### config.mk
export PLATFORM = ihp-sg13g2
export DESIGN_NAME = rgb_led_ctrl
export DESIGN_NICKNAME = d
export VERILOG_FILES = /design/src/rtl/rgb_led_ctrl.sv
export SDC_FILE = /design/constraint.sdc
export NUM_CORES = 1
export LEC_CHECK = 0
export BUFFER_PORTS_ARGS = -buffer_cell sg13g2_buf_2
export CAP_MARGIN = 20
export CORE_ASPECT_RATIO = 0.9
export CORE_UTILIZATION = 59
export DETAILED_ROUTE_END_ITERATION = 16
export PLACE_DENSITY = 0.81
export SLEW_MARGIN = 25
export SYNTH_ARGS = -nofsm -noshare
export SYNTH_HDL_FRONTEND = slang
export SYNTH_SLANG_ARGS = --single-unit
### constraint.sdc
create_clock -name clk -period 2 [get_ports clk]
set_input_delay 0.2 -clock clk [delete_from_list [all_inputs] [get_ports clk]]
set_output_delay 0.2 -clock clk [all_outputs]
set_load 0.05 [all_outputs]
### src/rtl/rgb_led_ctrl.sv
// RGB LED controller: debounced one-hot filter selection drives a PWM-dimmed,
// active-low colour output; illegal multi-hot selections blink red.
module rgb_led_ctrl #(
    parameter int unsigned NUM_FILTERS   = 5,
    parameter int unsigned PWM_BITS      = 8,
    parameter int unsigned STABLE_CYCLES = 1000,
    parameter int unsigned BLINK_DIV     = 25_000_000
) (
    input  logic                   clk,
    input  logic                   reset,
    input  logic [NUM_FILTERS-1:0] SW,
    input  logic [PWM_BITS-1:0]    brightness,
    output logic [2:0]             color,
    output logic                   sel_valid,
    output logic [2:0]             sel_idx,
    output logic                   err
);

    localparam int unsigned DEB_W   = $clog2(STABLE_CYCLES + 1);
    localparam int unsigned BLINK_W = (BLINK_DIV > 1) ? $clog2(BLINK_DIV) : 1;

    localparam logic [DEB_W-1:0]   DEB_MAX    = DEB_W'(STABLE_CYCLES);
    localparam logic [DEB_W-1:0]   DEB_LOAD   = DEB_W'(STABLE_CYCLES - 1);
    localparam logic [BLINK_W-1:0] BLINK_LAST = BLINK_W'(BLINK_DIV - 1);

    localparam logic [2:0] COL_OFF     = 3'b111;
    localparam logic [2:0] COL_RED     = 3'b011;
    localparam logic [2:0] COL_YELLOW  = 3'b001;
    localparam logic [2:0] COL_CYAN    = 3'b100;
    localparam logic [2:0] COL_MAGENTA = 3'b010;
    localparam logic [2:0] COL_BLUE    = 3'b110;
    localparam logic [2:0] COL_GREEN   = 3'b101;
    localparam logic [2:0] COL_WHITE   = 3'b000;

    typedef enum logic [1:0] {
        MODE_OFF    = 2'd0,
        MODE_FILTER = 2'd1,
        MODE_ERROR  = 2'd2
    } mode_t;

    logic [NUM_FILTERS-1:0] sync1;
    logic [NUM_FILTERS-1:0] sync2;
    logic [NUM_FILTERS-1:0] accepted;
    logic [DEB_W-1:0]       deb_cnt;
    logic                   sw_changed;

    logic [PWM_BITS-1:0]    pwm_cnt;
    logic                   pwm_on;
    logic [BLINK_W-1:0]     blink_cnt;
    logic                   blink_phase;

    mode_t                  mode;
    logic [2:0]             filt_idx;
    logic [2:0]             hot_cnt;
    logic [2:0]             base_color;

    logic [2:0]             color_nxt;
    logic                   sel_valid_nxt;
    logic [2:0]             sel_idx_nxt;
    logic                   err_nxt;

    // Two-flop synchroniser for the raw switches
    always_ff @(posedge clk or posedge reset) begin
        if (reset) begin
            sync1 <= '0;
            sync2 <= '0;
        end else begin
            sync1 <= SW;
            sync2 <= sync1;
        end
    end

    // sync1 is the value sync2 takes next edge, so comparing them flags a change
    // one edge early and keeps the end-to-end latency at 2 + STABLE_CYCLES + 1.
    assign sw_changed = (sync1 != sync2);

    always_ff @(posedge clk or posedge reset) begin
        if (reset) begin
            deb_cnt <= '0;
        end else if (sw_changed) begin
            deb_cnt <= '0;
        end else if (deb_cnt != DEB_MAX) begin
            deb_cnt <= deb_cnt + DEB_W'(1);
        end
    end

    always_ff @(posedge clk or posedge reset) begin
        if (reset) begin
            accepted <= '0;
        end else if (!sw_changed && (deb_cnt == DEB_LOAD)) begin
            accepted <= sync2;
        end
    end

    // Mode decode: population count picks OFF / FILTER / ERROR
    always_comb begin
        hot_cnt  = 3'd0;
        filt_idx = 3'd0;
        for (int i = 0; i < int'(NUM_FILTERS); i++) begin
            if (accepted[i]) begin
                hot_cnt  = hot_cnt + 3'd1;
                filt_idx = 3'(i);
            end
        end
        if (hot_cnt == 3'd0) begin
            mode = MODE_OFF;
        end else if (hot_cnt == 3'd1) begin
            mode = MODE_FILTER;
        end else begin
            mode = MODE_ERROR;
        end
    end

    always_comb begin
        base_color = COL_OFF;
        case (mode)
            MODE_FILTER: begin
                case (filt_idx)
                    3'd0:    base_color = COL_YELLOW;
                    3'd1:    base_color = COL_CYAN;
                    3'd2:    base_color = COL_MAGENTA;
                    3'd3:    base_color = COL_BLUE;
                    3'd4:    base_color = COL_GREEN;
                    3'd5:    base_color = COL_WHITE;
                    default: base_color = COL_OFF;
                endcase
            end
            MODE_ERROR: base_color = COL_RED;
            default:    base_color = COL_OFF;
        endcase
    end

    always_ff @(posedge clk or posedge reset) begin
        if (reset) begin
            pwm_cnt <= '0;
        end else begin
            pwm_cnt <= pwm_cnt + PWM_BITS'(1);
        end
    end

    assign pwm_on = (pwm_cnt < brightness);

    // Blink timer idles at (0, lit) so entering ERROR starts a full lit half-period
    always_ff @(posedge clk or posedge reset) begin
        if (reset) begin
            blink_cnt   <= '0;
            blink_phase <= 1'b1;
        end else if (mode != MODE_ERROR) begin
            blink_cnt   <= '0;
            blink_phase <= 1'b1;
        end else if (blink_cnt == BLINK_LAST) begin
            blink_cnt   <= '0;
            blink_phase <= ~blink_phase;
        end else begin
            blink_cnt   <= blink_cnt + BLINK_W'(1);
        end
    end

    always_comb begin
        color_nxt     = COL_OFF;
        sel_valid_nxt = (mode == MODE_FILTER);
        sel_idx_nxt   = (mode == MODE_FILTER) ? filt_idx : 3'd0;
        err_nxt       = (mode == MODE_ERROR);
        if (pwm_on && ((mode != MODE_ERROR) || blink_phase)) begin
            color_nxt = base_color;
        end
    end

    always_ff @(posedge clk or posedge reset) begin
        if (reset) begin
            color     <= COL_OFF;
            sel_valid <= 1'b0;
            sel_idx   <= 3'd0;
            err       <= 1'b0;
        end else begin
            color     <= color_nxt;
            sel_valid <= sel_valid_nxt;
            sel_idx   <= sel_idx_nxt;
            err       <= err_nxt;
        end
    end

endmodule

Yosys cells after proc, flatten, opt, wreduce, memory -nomap -nowiden. Index checks and enable logic that the tools add are counted.

Word-level logic and storage cells: 62. Input port bits: 15. Bits in registers: 67.

Multiplexer cells: 21. Magnitude comparators: 1. Reduce and logical (&&, ||, !) cells: 8. Eq/ne operators: 13. Bitwise operators: 1. Add/subtract/negate cells: 7.

Operator list (number): 2-to-1 mux 25 bit (2); 2-to-1 mux 3 bit (9); adder 25 x 1 -> 25 bit, second input constant (1); equality test 25 bit, second input constant (1); 2-to-1 mux 10 bit (2); one-hot mux 3 bit (6 select lines) (1); adder 3 x 1 -> 3 bit, second input constant (4); adder 10 x 1 -> 10 bit, second input constant (1); equality test 10 bit, second input constant (1); != test 10 bit, second input constant (1); adder 8 x 1 -> 8 bit, second input constant (1); < comparator 8 bit (1); equality test 3 x 1 -> 1 bit, second input constant (2); equality test 3 x 2 -> 1 bit, second input constant (2); equality test 3 bit, second input constant (2); zero test 3 bit (2); one-hot mux 3 bit (2 select lines) (1); != test 5 bit (1); 2-to-1 mux 1 bit (4); 2-to-1 mux 2 bit (2); nonzero test 2 bit (2); equality test 2 x 1 -> 1 bit, second input constant (1); equality test 2 bit, second input constant (1); logical AND 1 bit (2); 4 further kinds (4).

Longest topological paths before layout. Gate-level depths: netlist of run 1.

Depth in word-level cells: 16. Mapped depth: 7.

Worst setup path after synthesis of run 1. OpenSTA, ideal clock, no wires.

Path kind: reg-to-reg. Start: register blink_cnt[1]. End: register blink_cnt[17]. Stages on the path, launching flop included: 8. Arrival time: 996 ps. Path buffers: 2. Required time: 1880 ps. Setup slack: 884 ps. Clock period less this slack: 1116 ps. Path through: dfrbpq_1 -> and4_1 -> buf_2 -> nand4_1 -> buf_2 -> nor4_1 -> xnor2_1 -> nor2_1.

Longest elaborated chain between the ends: 3.

Ends and longest elaborated chain: start: declaration (RTL line 49) `logic [BLINK_W-1:0] blink_cnt;`; start signal: assignment (RTL line 155) `blink_cnt <= blink_cnt + BLINK_W'(1);`; adder 25 x 1 -> 25 bit or equality test 25 bit (tied branches) (RTL line 155, 151); 2-to-1 mux 25 bit * (RTL line 151) `end else if (blink_cnt == BLINK_LAST) begin`; 2-to-1 mux 25 bit * (RTL line 148) `end else if (mode != MODE_ERROR) begin`.

Every way passes the cells marked *; elsewhere a longest branch is shown, timed or not. A chain may end at the register's enable or synchronous reset.

Final worst setup path of run 1.
Start: register blink_cnt[1]. End: register blink_cnt[18].

The elaborated chain is that of the path after synthesis.

==> qor.yml, run 1 <==
status:
  status: "finished with violations"
  violations: "max-fanout violations"
worst_setup_path:
  worstPathRequired_ns: 2.21
  rrSetupSlack_ns: 0.60
  crit-reg2reg-launch: "blink_cnt[1]"
  reg2reg_depth: 5
  path_cells: "and4_1 -> nand4_1 -> nor4_1 -> xnor2_1 -> nor2_1"
  cpPeakStageDelay_ns: 0.37
  critical_path.slowest_cell: "nand4_1"
  worstPathArrival_ns: 1.61
  critPathKind: "reg2reg"
  rr_endpoint: "blink_cnt[18]"
  worstPathMaxFanout: 7
  cp-start-kind: "flop"
  critical-path-top-delay-family: "simple AND/OR/NAND/NOR gates"
  path_depth: 5
  crit_buf_inv: 0
  crit_path_end_kind: "flop"
clocking:
  h-tree-depth: 4
  postCtsSetupBuffers: 0
  cts_root_buf: "buf_4"
  cts_inserted_buffers: 17
  cts_tree: "done"
  cts_buffer_depth: 2
  clock_sinks: 67
  clk_pin_slew_worst_paths_ns: 0.03
  clk_latency_ns: 0.33
place:
  place_congestion: 0.472
  hpwl_um: 5850
  port_buffers: 22
  dp.cells: 339
  pre_cts_slack_ns: 0.625
sta:
  drv_fanout: 1
  setup_viol: 0
  finalCritPeriodShare: 0.700
  finalHoldViolCount: 0
  fmax_mhz: 714
  worst_pin_slew_ns: 0.382
  max-slew-margin-rel: 0.848
  min_period_ns: 1.40
  maxSlewViolCount: 0
  grt_setup_unrepaired: "no"
  layout_setup_ws_ns: 0.599
  finalSetupTns_ns: 0
  skew_ns: 0.00555
routing:
  first_iter_violations: 106
  routed_via_density: 6.01
  drtPass1Iterations: 4
  vias: 2249
  ant_nets: 0
  drc: 0
  routed_wl_um: 8120
  post_drt_wl_per_cell_um: 21.7
global_route:
  grt_max_degree: 17
  grt-ovfl-total: 0
  grt_pass1_vias: 2219
  grt_first_pass_wirelength_um: 13500
  grt_antenna_before_repair: 0
  track_usage: 0.0685
floorplanning:
  initial_core_util: 0.612
  die_x_um: 139
  core_um2: 9360
  num_io_pins: 23
  tap_cells: 0
  dieHeight_um: 128
  rows: 24
  die-area_um2: 17800
power_and_ir_drop:
  netSwitchingFraction: 0.144
  pwr-share-comb: 0.018
  ir_drop_v: 0.00525
  cell_internal_pwr_mw: 2.45
  p_seq_frac: 0.632
  cellPowerDensity_nw_per_um2: 440
  switchingPower_mw: 0.414
  p_leak_nw: 220
  power_frac_clock: 0.350
cells_and_area:
  area_growth_pct: 13.8
  drive_gt1_frac: 0.126
  fillers: 405
  fin_cells: 374
  post-route-util: 0.696
  fin_nets: 378
  n_antenna_cell: 0
synthesis:
  synth-seq-cells: 67
  synth_ff_type: "dfrbpq_1"
  yosysSeqAreaShare: 0.573
  syn_area_um2: 5730
  synth.area.top_cells: "dfrbpq_1, xnor2_1, nor2_1"
  yosysTopAreaCell: "dfrbpq_1"
  synth_cell_type_count: 30
  yosysWarnings: 1
  syn_area_per_cell_um2: 18.5
  synthesis.nets: 325
  yosysTopAreaCellShare: 0.573
  syn_inst: 310
job:
  maxCapViolCount: 0
min_path:
  hold_path.class: "in2async"
power by group through the flow:
stage	Sequential (mW)	Clock, mW	Combinational, mW
global route	1.81	1.09	0.0579
global placement	1.83	0	0.0449
CTS	1.81	1.02	0.0531
floorplan	1.83	0	0.0258
detailed placement	1.83	0	0.0470
finish	1.81	1.00	0.0526
through the flow:
| stage | total power, mW | instance area (µm²) | hold slack, ns |
|---|---|---|---|
| 2_1_floorplan | 1.86 | 5730 | 0.201 |
| 3_3_place_gp | 1.87 | 5970 | 0.203 |
| 3_5_place_dp | 1.88 | 5970 | 0.206 |
| 4_1_cts | 2.89 | 6520 | 0.122 |
| 5_1_grt | 2.96 | 6520 | 0.122 |
| 6_report | 2.87 | 6520 | 0.137 |
cells in the mapped netlist (2+ instances only):
| master | count |
|---|---|
| buf_2 | 6 |
| nand3_1 | 13 |
| nand2_1 | 24 |
| nor2_1 | 40 |
| nor2b_1 | 8 |
| a21oi_1 | 8 |
| nand3b_1 | 3 |
| nor3_1 | 9 |
| xnor2_1 | 25 |
| and4_1 | 4 |
| inv_1 | 15 |
| dfrbpq_1 | 67 |
| nand2b_1 | 11 |
| nor4_1 | 12 |
| and2_1 | 3 |
| mux2_1 | 5 |
| xor2_1 | 20 |
| buf_1 | 5 |
| and3_1 | 3 |
| o21ai_1 | 8 |
| nand4_1 | 11 |
| a221oi_1 | 2 |
worst max-delay path by stage:
stage	start	end	slack, ns
after floorplan	reset	accepted[0]	0.42
after global placement	blink_cnt[6]	blink_cnt[16]	0.65
after detailed placement	blink_cnt[0]	blink_cnt[18]	0.63
after CTS	blink_cnt[1]	blink_cnt[17]	0.62
after global routing	blink_cnt[0]	blink_cnt[17]	0.49
final	blink_cnt[1]	blink_cnt[18]	0.60
state kept, by name, summed over array words and instances, names as in the netlist, 3 cells and up:
signal and count:
sel_idx 3, color 3, accepted 5, pwm_cnt 8, blink_cnt 25, deb_cnt 10, sync2 5, sync1 5
cells by family after synthesis:
family	share of synthesized area
AND/OR/NAND/NOR	0.232
flip-flops	0.573
XOR/XNOR	0.114
buffers and inverters	0.0301
AO/OA/AOI/OAI	0.0348
multiplexers	0.0158
placed cells by master (no fill, tap or decap):
cell	instances
nor2_2	1
a22oi_1	1
buf_2	25
or3_1	1
xor2_1	20
or2_1	1
a21oi_2	1
dfrbpq_1	67
buf_8	16
nand4_1	11
and2_1	3
mux2_1	5
buf_1	15
or4_2	1
inv_1	28
nor4_1	12
and4_1	4
nand2_1	24
a221oi_1	2
nor2_1	40
nor4_2	1
o21ai_1	8
dlygate4sd3_1	5
nand3b_1	3
and3_1	3
a21oi_1	8
nand3_1	13
buf_4	1
or2_2	1
xnor2_1	25
nor2b_1	8
nand2b_1	11
nor3_1	9
timing repair:
action | in CTS | in global routing
endpoints found under the hold margin | 5 | 0
resized for setup | 0 | 0
hold buffers | 5 | 0
per-layer routing:
layer | global-route usage | vias to the layer above | routed length, µm
Metal5 | 0 | - | 0
Metal4 | 0.00218 | 0 | 130
Metal3 | 0.102 | 28 | 3370
Metal2 | 0.183 | 1005 | 4620
Metal1 | - | 1216 | -
final cells by class:
class	instances	area, µm²	area share
repair buffers	45	417	0.0640
clock inverters	13	70.8	0.0109
inverters	15	81.6	0.0125
multi-input cells	217	2270	0.349
flip-flops and latches	67	3280	0.504
clock buffers	17	392	0.0601
No activity file was read; power rests on OpenSTA's default activity.
==> run 2: changes to the inputs <==
- CORE_UTILIZATION: 59 -> 53
- PLACE_DENSITY: 0.81 -> 0.77
- clock period: 2 -> 1.27 ns (I/O delays scaled with it)
==> run 2 against run 1 <==
  * The run still ends with max-fanout violations unresolved
  * Critical path depth is 1 higher
  * Sequential power grew 57%
  * Total power rose by 58%
  * Hold slack better by 0.016 ns
  * Core utilization shrank 4.4 points
  * Register-to-register slack got worse by 0.51 ns
  * Via count grew 1.8%
  * Sequential cell count did not move
  * Largest cell class unchanged
  * Non-clock buffer count grew 19
  * Die area grew 8.3%
  * Sequential share of layout area down 1.5 points
  * Fmax is 19% higher
==> qor.yml, run 2 (synthesis results as in run 1) <==
sta:
  drv_fanout: 1  # unchanged
  finalHoldViolCount: 0  # unchanged
  worst_pin_slew_ns: 0.280  # -0.102 ns
  setup_viol: 0  # unchanged
  min_period_ns: 1.18  # -0.224 ns
  fmax_mhz: 850  # +19%
  finalCritPeriodShare: 0.927  # +0.226
  hold_slack_ns: 0.152  # +0.0155 ns
  maxSlewViolCount: 0  # unchanged
  skew_ns: 0.00661  # +0.00106 ns
  finalSetupTns_ns: 0  # unchanged
  max-slew-margin-rel: 0.888  # +0.0405
routing:
  drtPass1Iterations: 4  # unchanged
  drc: 0  # unchanged
  metal2_length_um: 4770  # +3.2%
  wl_metal4_um: 190  # +46%
  first_iter_violations: 117  # +10%
  routed_via_density: 5.83  # -3.1%
  vias: 2290  # +1.8%
  routed_wl_um: 8330  # +2.6%
  ant_nets: 0  # unchanged
  route.metal3.wl_um: 3370  # about the same
  post_drt_wl_per_cell_um: 21.2  # -2.4%
worst_setup_path:
  critical-path-top-delay-family: "simple AND/OR/NAND/NOR gates"
  crit_buf_inv: 1  # +1
  crit_path_end_kind: "flop"
  crit-reg2reg-launch: "blink_cnt[2]"
  path_cells: "nand4_1 -> buf_2 -> or4_2 -> nor4_1 -> xnor2_1 -> nor2_1"
  worstPathRequired_ns: 1.49  # -0.72 ns
  worstPathMaxFanout: 4  # -3
  critical_path.slowest_cell: "or4_2"
  worstPathArrival_ns: 1.40  # -0.21 ns
  rrSetupSlack_ns: 0.09  # -0.51 ns
  rr_endpoint: "blink_cnt[20]"
  critPathKind: "reg2reg"
  cp-start-kind: "flop"
  reg2reg_depth: 6  # +1
  cpPeakStageDelay_ns: 0.25  # -0.12 ns
min_path:
  hold_path.class: "in2async"
clocking:
  cts_root_buf: "buf_4"
  h-tree-depth: 4  # unchanged
  cts_inserted_buffers: 17  # unchanged
  clk_pin_slew_worst_paths_ns: 0.03  # about the same
  clk_latency_ns: 0.34  # about the same
  cts_tree: "done"
  clock_sinks: 67  # unchanged
  cts_buffer_depth: 2  # unchanged
cells_and_area:
  area_growth_pct: 17.2
  post-route-util: 0.652  # -0.0443
  largest-register: "blink_cnt"
  mostFrequentLayoutCell: "dfrbpq_1"
  largest_reg_flops: 25  # unchanged
  reg_top3: "blink_cnt x25, deb_cnt x10, pwm_cnt x8"
  fin_nets: 397  # +5.0%
  n_antenna_cell: 0  # unchanged
  drive_gt1_frac: 0.145  # +0.0194
  final_cell_mix: "dfrbpq_1, nor2_1, buf_2"
power_and_ir_drop:
  ir_drop_v: 0.00553  # +5.4%
  p_leak_nw: 260  # +19%
  cellPowerDensity_nw_per_um2: 673  # +53%
global_route:
  grt_first_pass_wirelength_um: 14100  # +4.6%
  grt_antenna_before_repair: 0  # unchanged
  grt_max_degree: 17  # unchanged
  grt-ovfl-total: 0  # unchanged
  grt_pass1_vias: 2448  # +10%
  track_usage: 0.0639  # -0.00462
floorplanning:
  rows: 25  # +4.2%
  num_io_pins: 23  # unchanged
  core_um2: 10300  # +10%
  tap_cells: 0  # unchanged
  die-area_um2: 19300  # +8.3%
  initial_core_util: 0.556  # -0.0555
  dieHeight_um: 134  # +4.0%
  die_x_um: 145  # +4.1%
job:
  maxCapViolCount: 0  # unchanged
status:
  violations: "max-fanout violations"
  status: "finished with violations"
place:
  port_buffers: 22  # unchanged
  place_congestion: 0.462  # -2.2%
  hpwl_um: 6210  # +6.2%
==> run 2: changes by cell type in the layout (fill, tap and decap cells not counted), moves of 2 or more <==
cell and delta:
nor4_1 -2, buf_2 +4, buf_1 +13, nor4_2 +2
==> run 2: worst max-delay path by stage <==
stage | start | end | depth (start not counted)
4_1_cts | blink_cnt[1] | blink_cnt[17] | 6
6_report | blink_cnt[2] | blink_cnt[20] | 6
3_3_place_gp | blink_cnt[1] | blink_cnt[20] | 5
2_1_floorplan | blink_cnt[1] | blink_cnt[17] | 7
3_5_place_dp | blink_cnt[1] | blink_cnt[17] | 6
5_1_grt | blink_cnt[1] | blink_cnt[17] | 6
==> run 2: area by class of cell <==
cell class	instances	area, µm²
clock inverters	13	70.8
fillers	499	3590
multi-input cells	217	2300
clock buffers	17	392
inverters	15	83.5
repair buffers	64	586
flip-flops and latches	67	3280
==> run 2: metal layers <==
layer	global-route usage	up-vias	part of all wire
Metal4	0	0	0.023
Metal3	0.0947	44	0.40
Metal1	-	1254	-
Metal2	0.172	992	0.57
Metal5	0	-	0
==> run 2: worst register-to-register path, stage delays in order (launching register included) <==
cell      delay (ns)
dfrbpq_1        0.22
nand4_1         0.13
buf_2           0.12
or4_2           0.26
nor4_1          0.16
xnor2_1         0.13
nor2_1          0.04
==> run 2: power breakdown <==
part / internal (mW) / total (mW) / switching (mW)
registers: 2.85 / 2.85 / 0.00713
clock network: 0.979 / 1.58 / 0.603
logic: 0.0400 / 0.0826 / 0.0426
total: 3.86 / 4.52 / 0.652
==> run 2: what timing repair did <==
action	in CTS	in global routing
setup endpoints to repair	0	6
hold endpoints to repair	5	0
hold buffers	5	0
setup buffers	0	2
resized for setup	0	4
==> run 2: metrics by stage <==
step / setup slack, ns / std cells / cell area, µm² / power [mW]
after CTS: 0.0475 / 391 / 6660 / 4.55
after global routing: -0.000601 / 393 / 6710 / 4.65
after global placement: 0.115 / 356 / 6120 / 2.95
after detailed placement: 0.0495 / 356 / 6120 / 2.95
final: 0.0930 / 393 / 6710 / 4.52
after floorplan: 0.154 / 310 / 5730 / 2.92
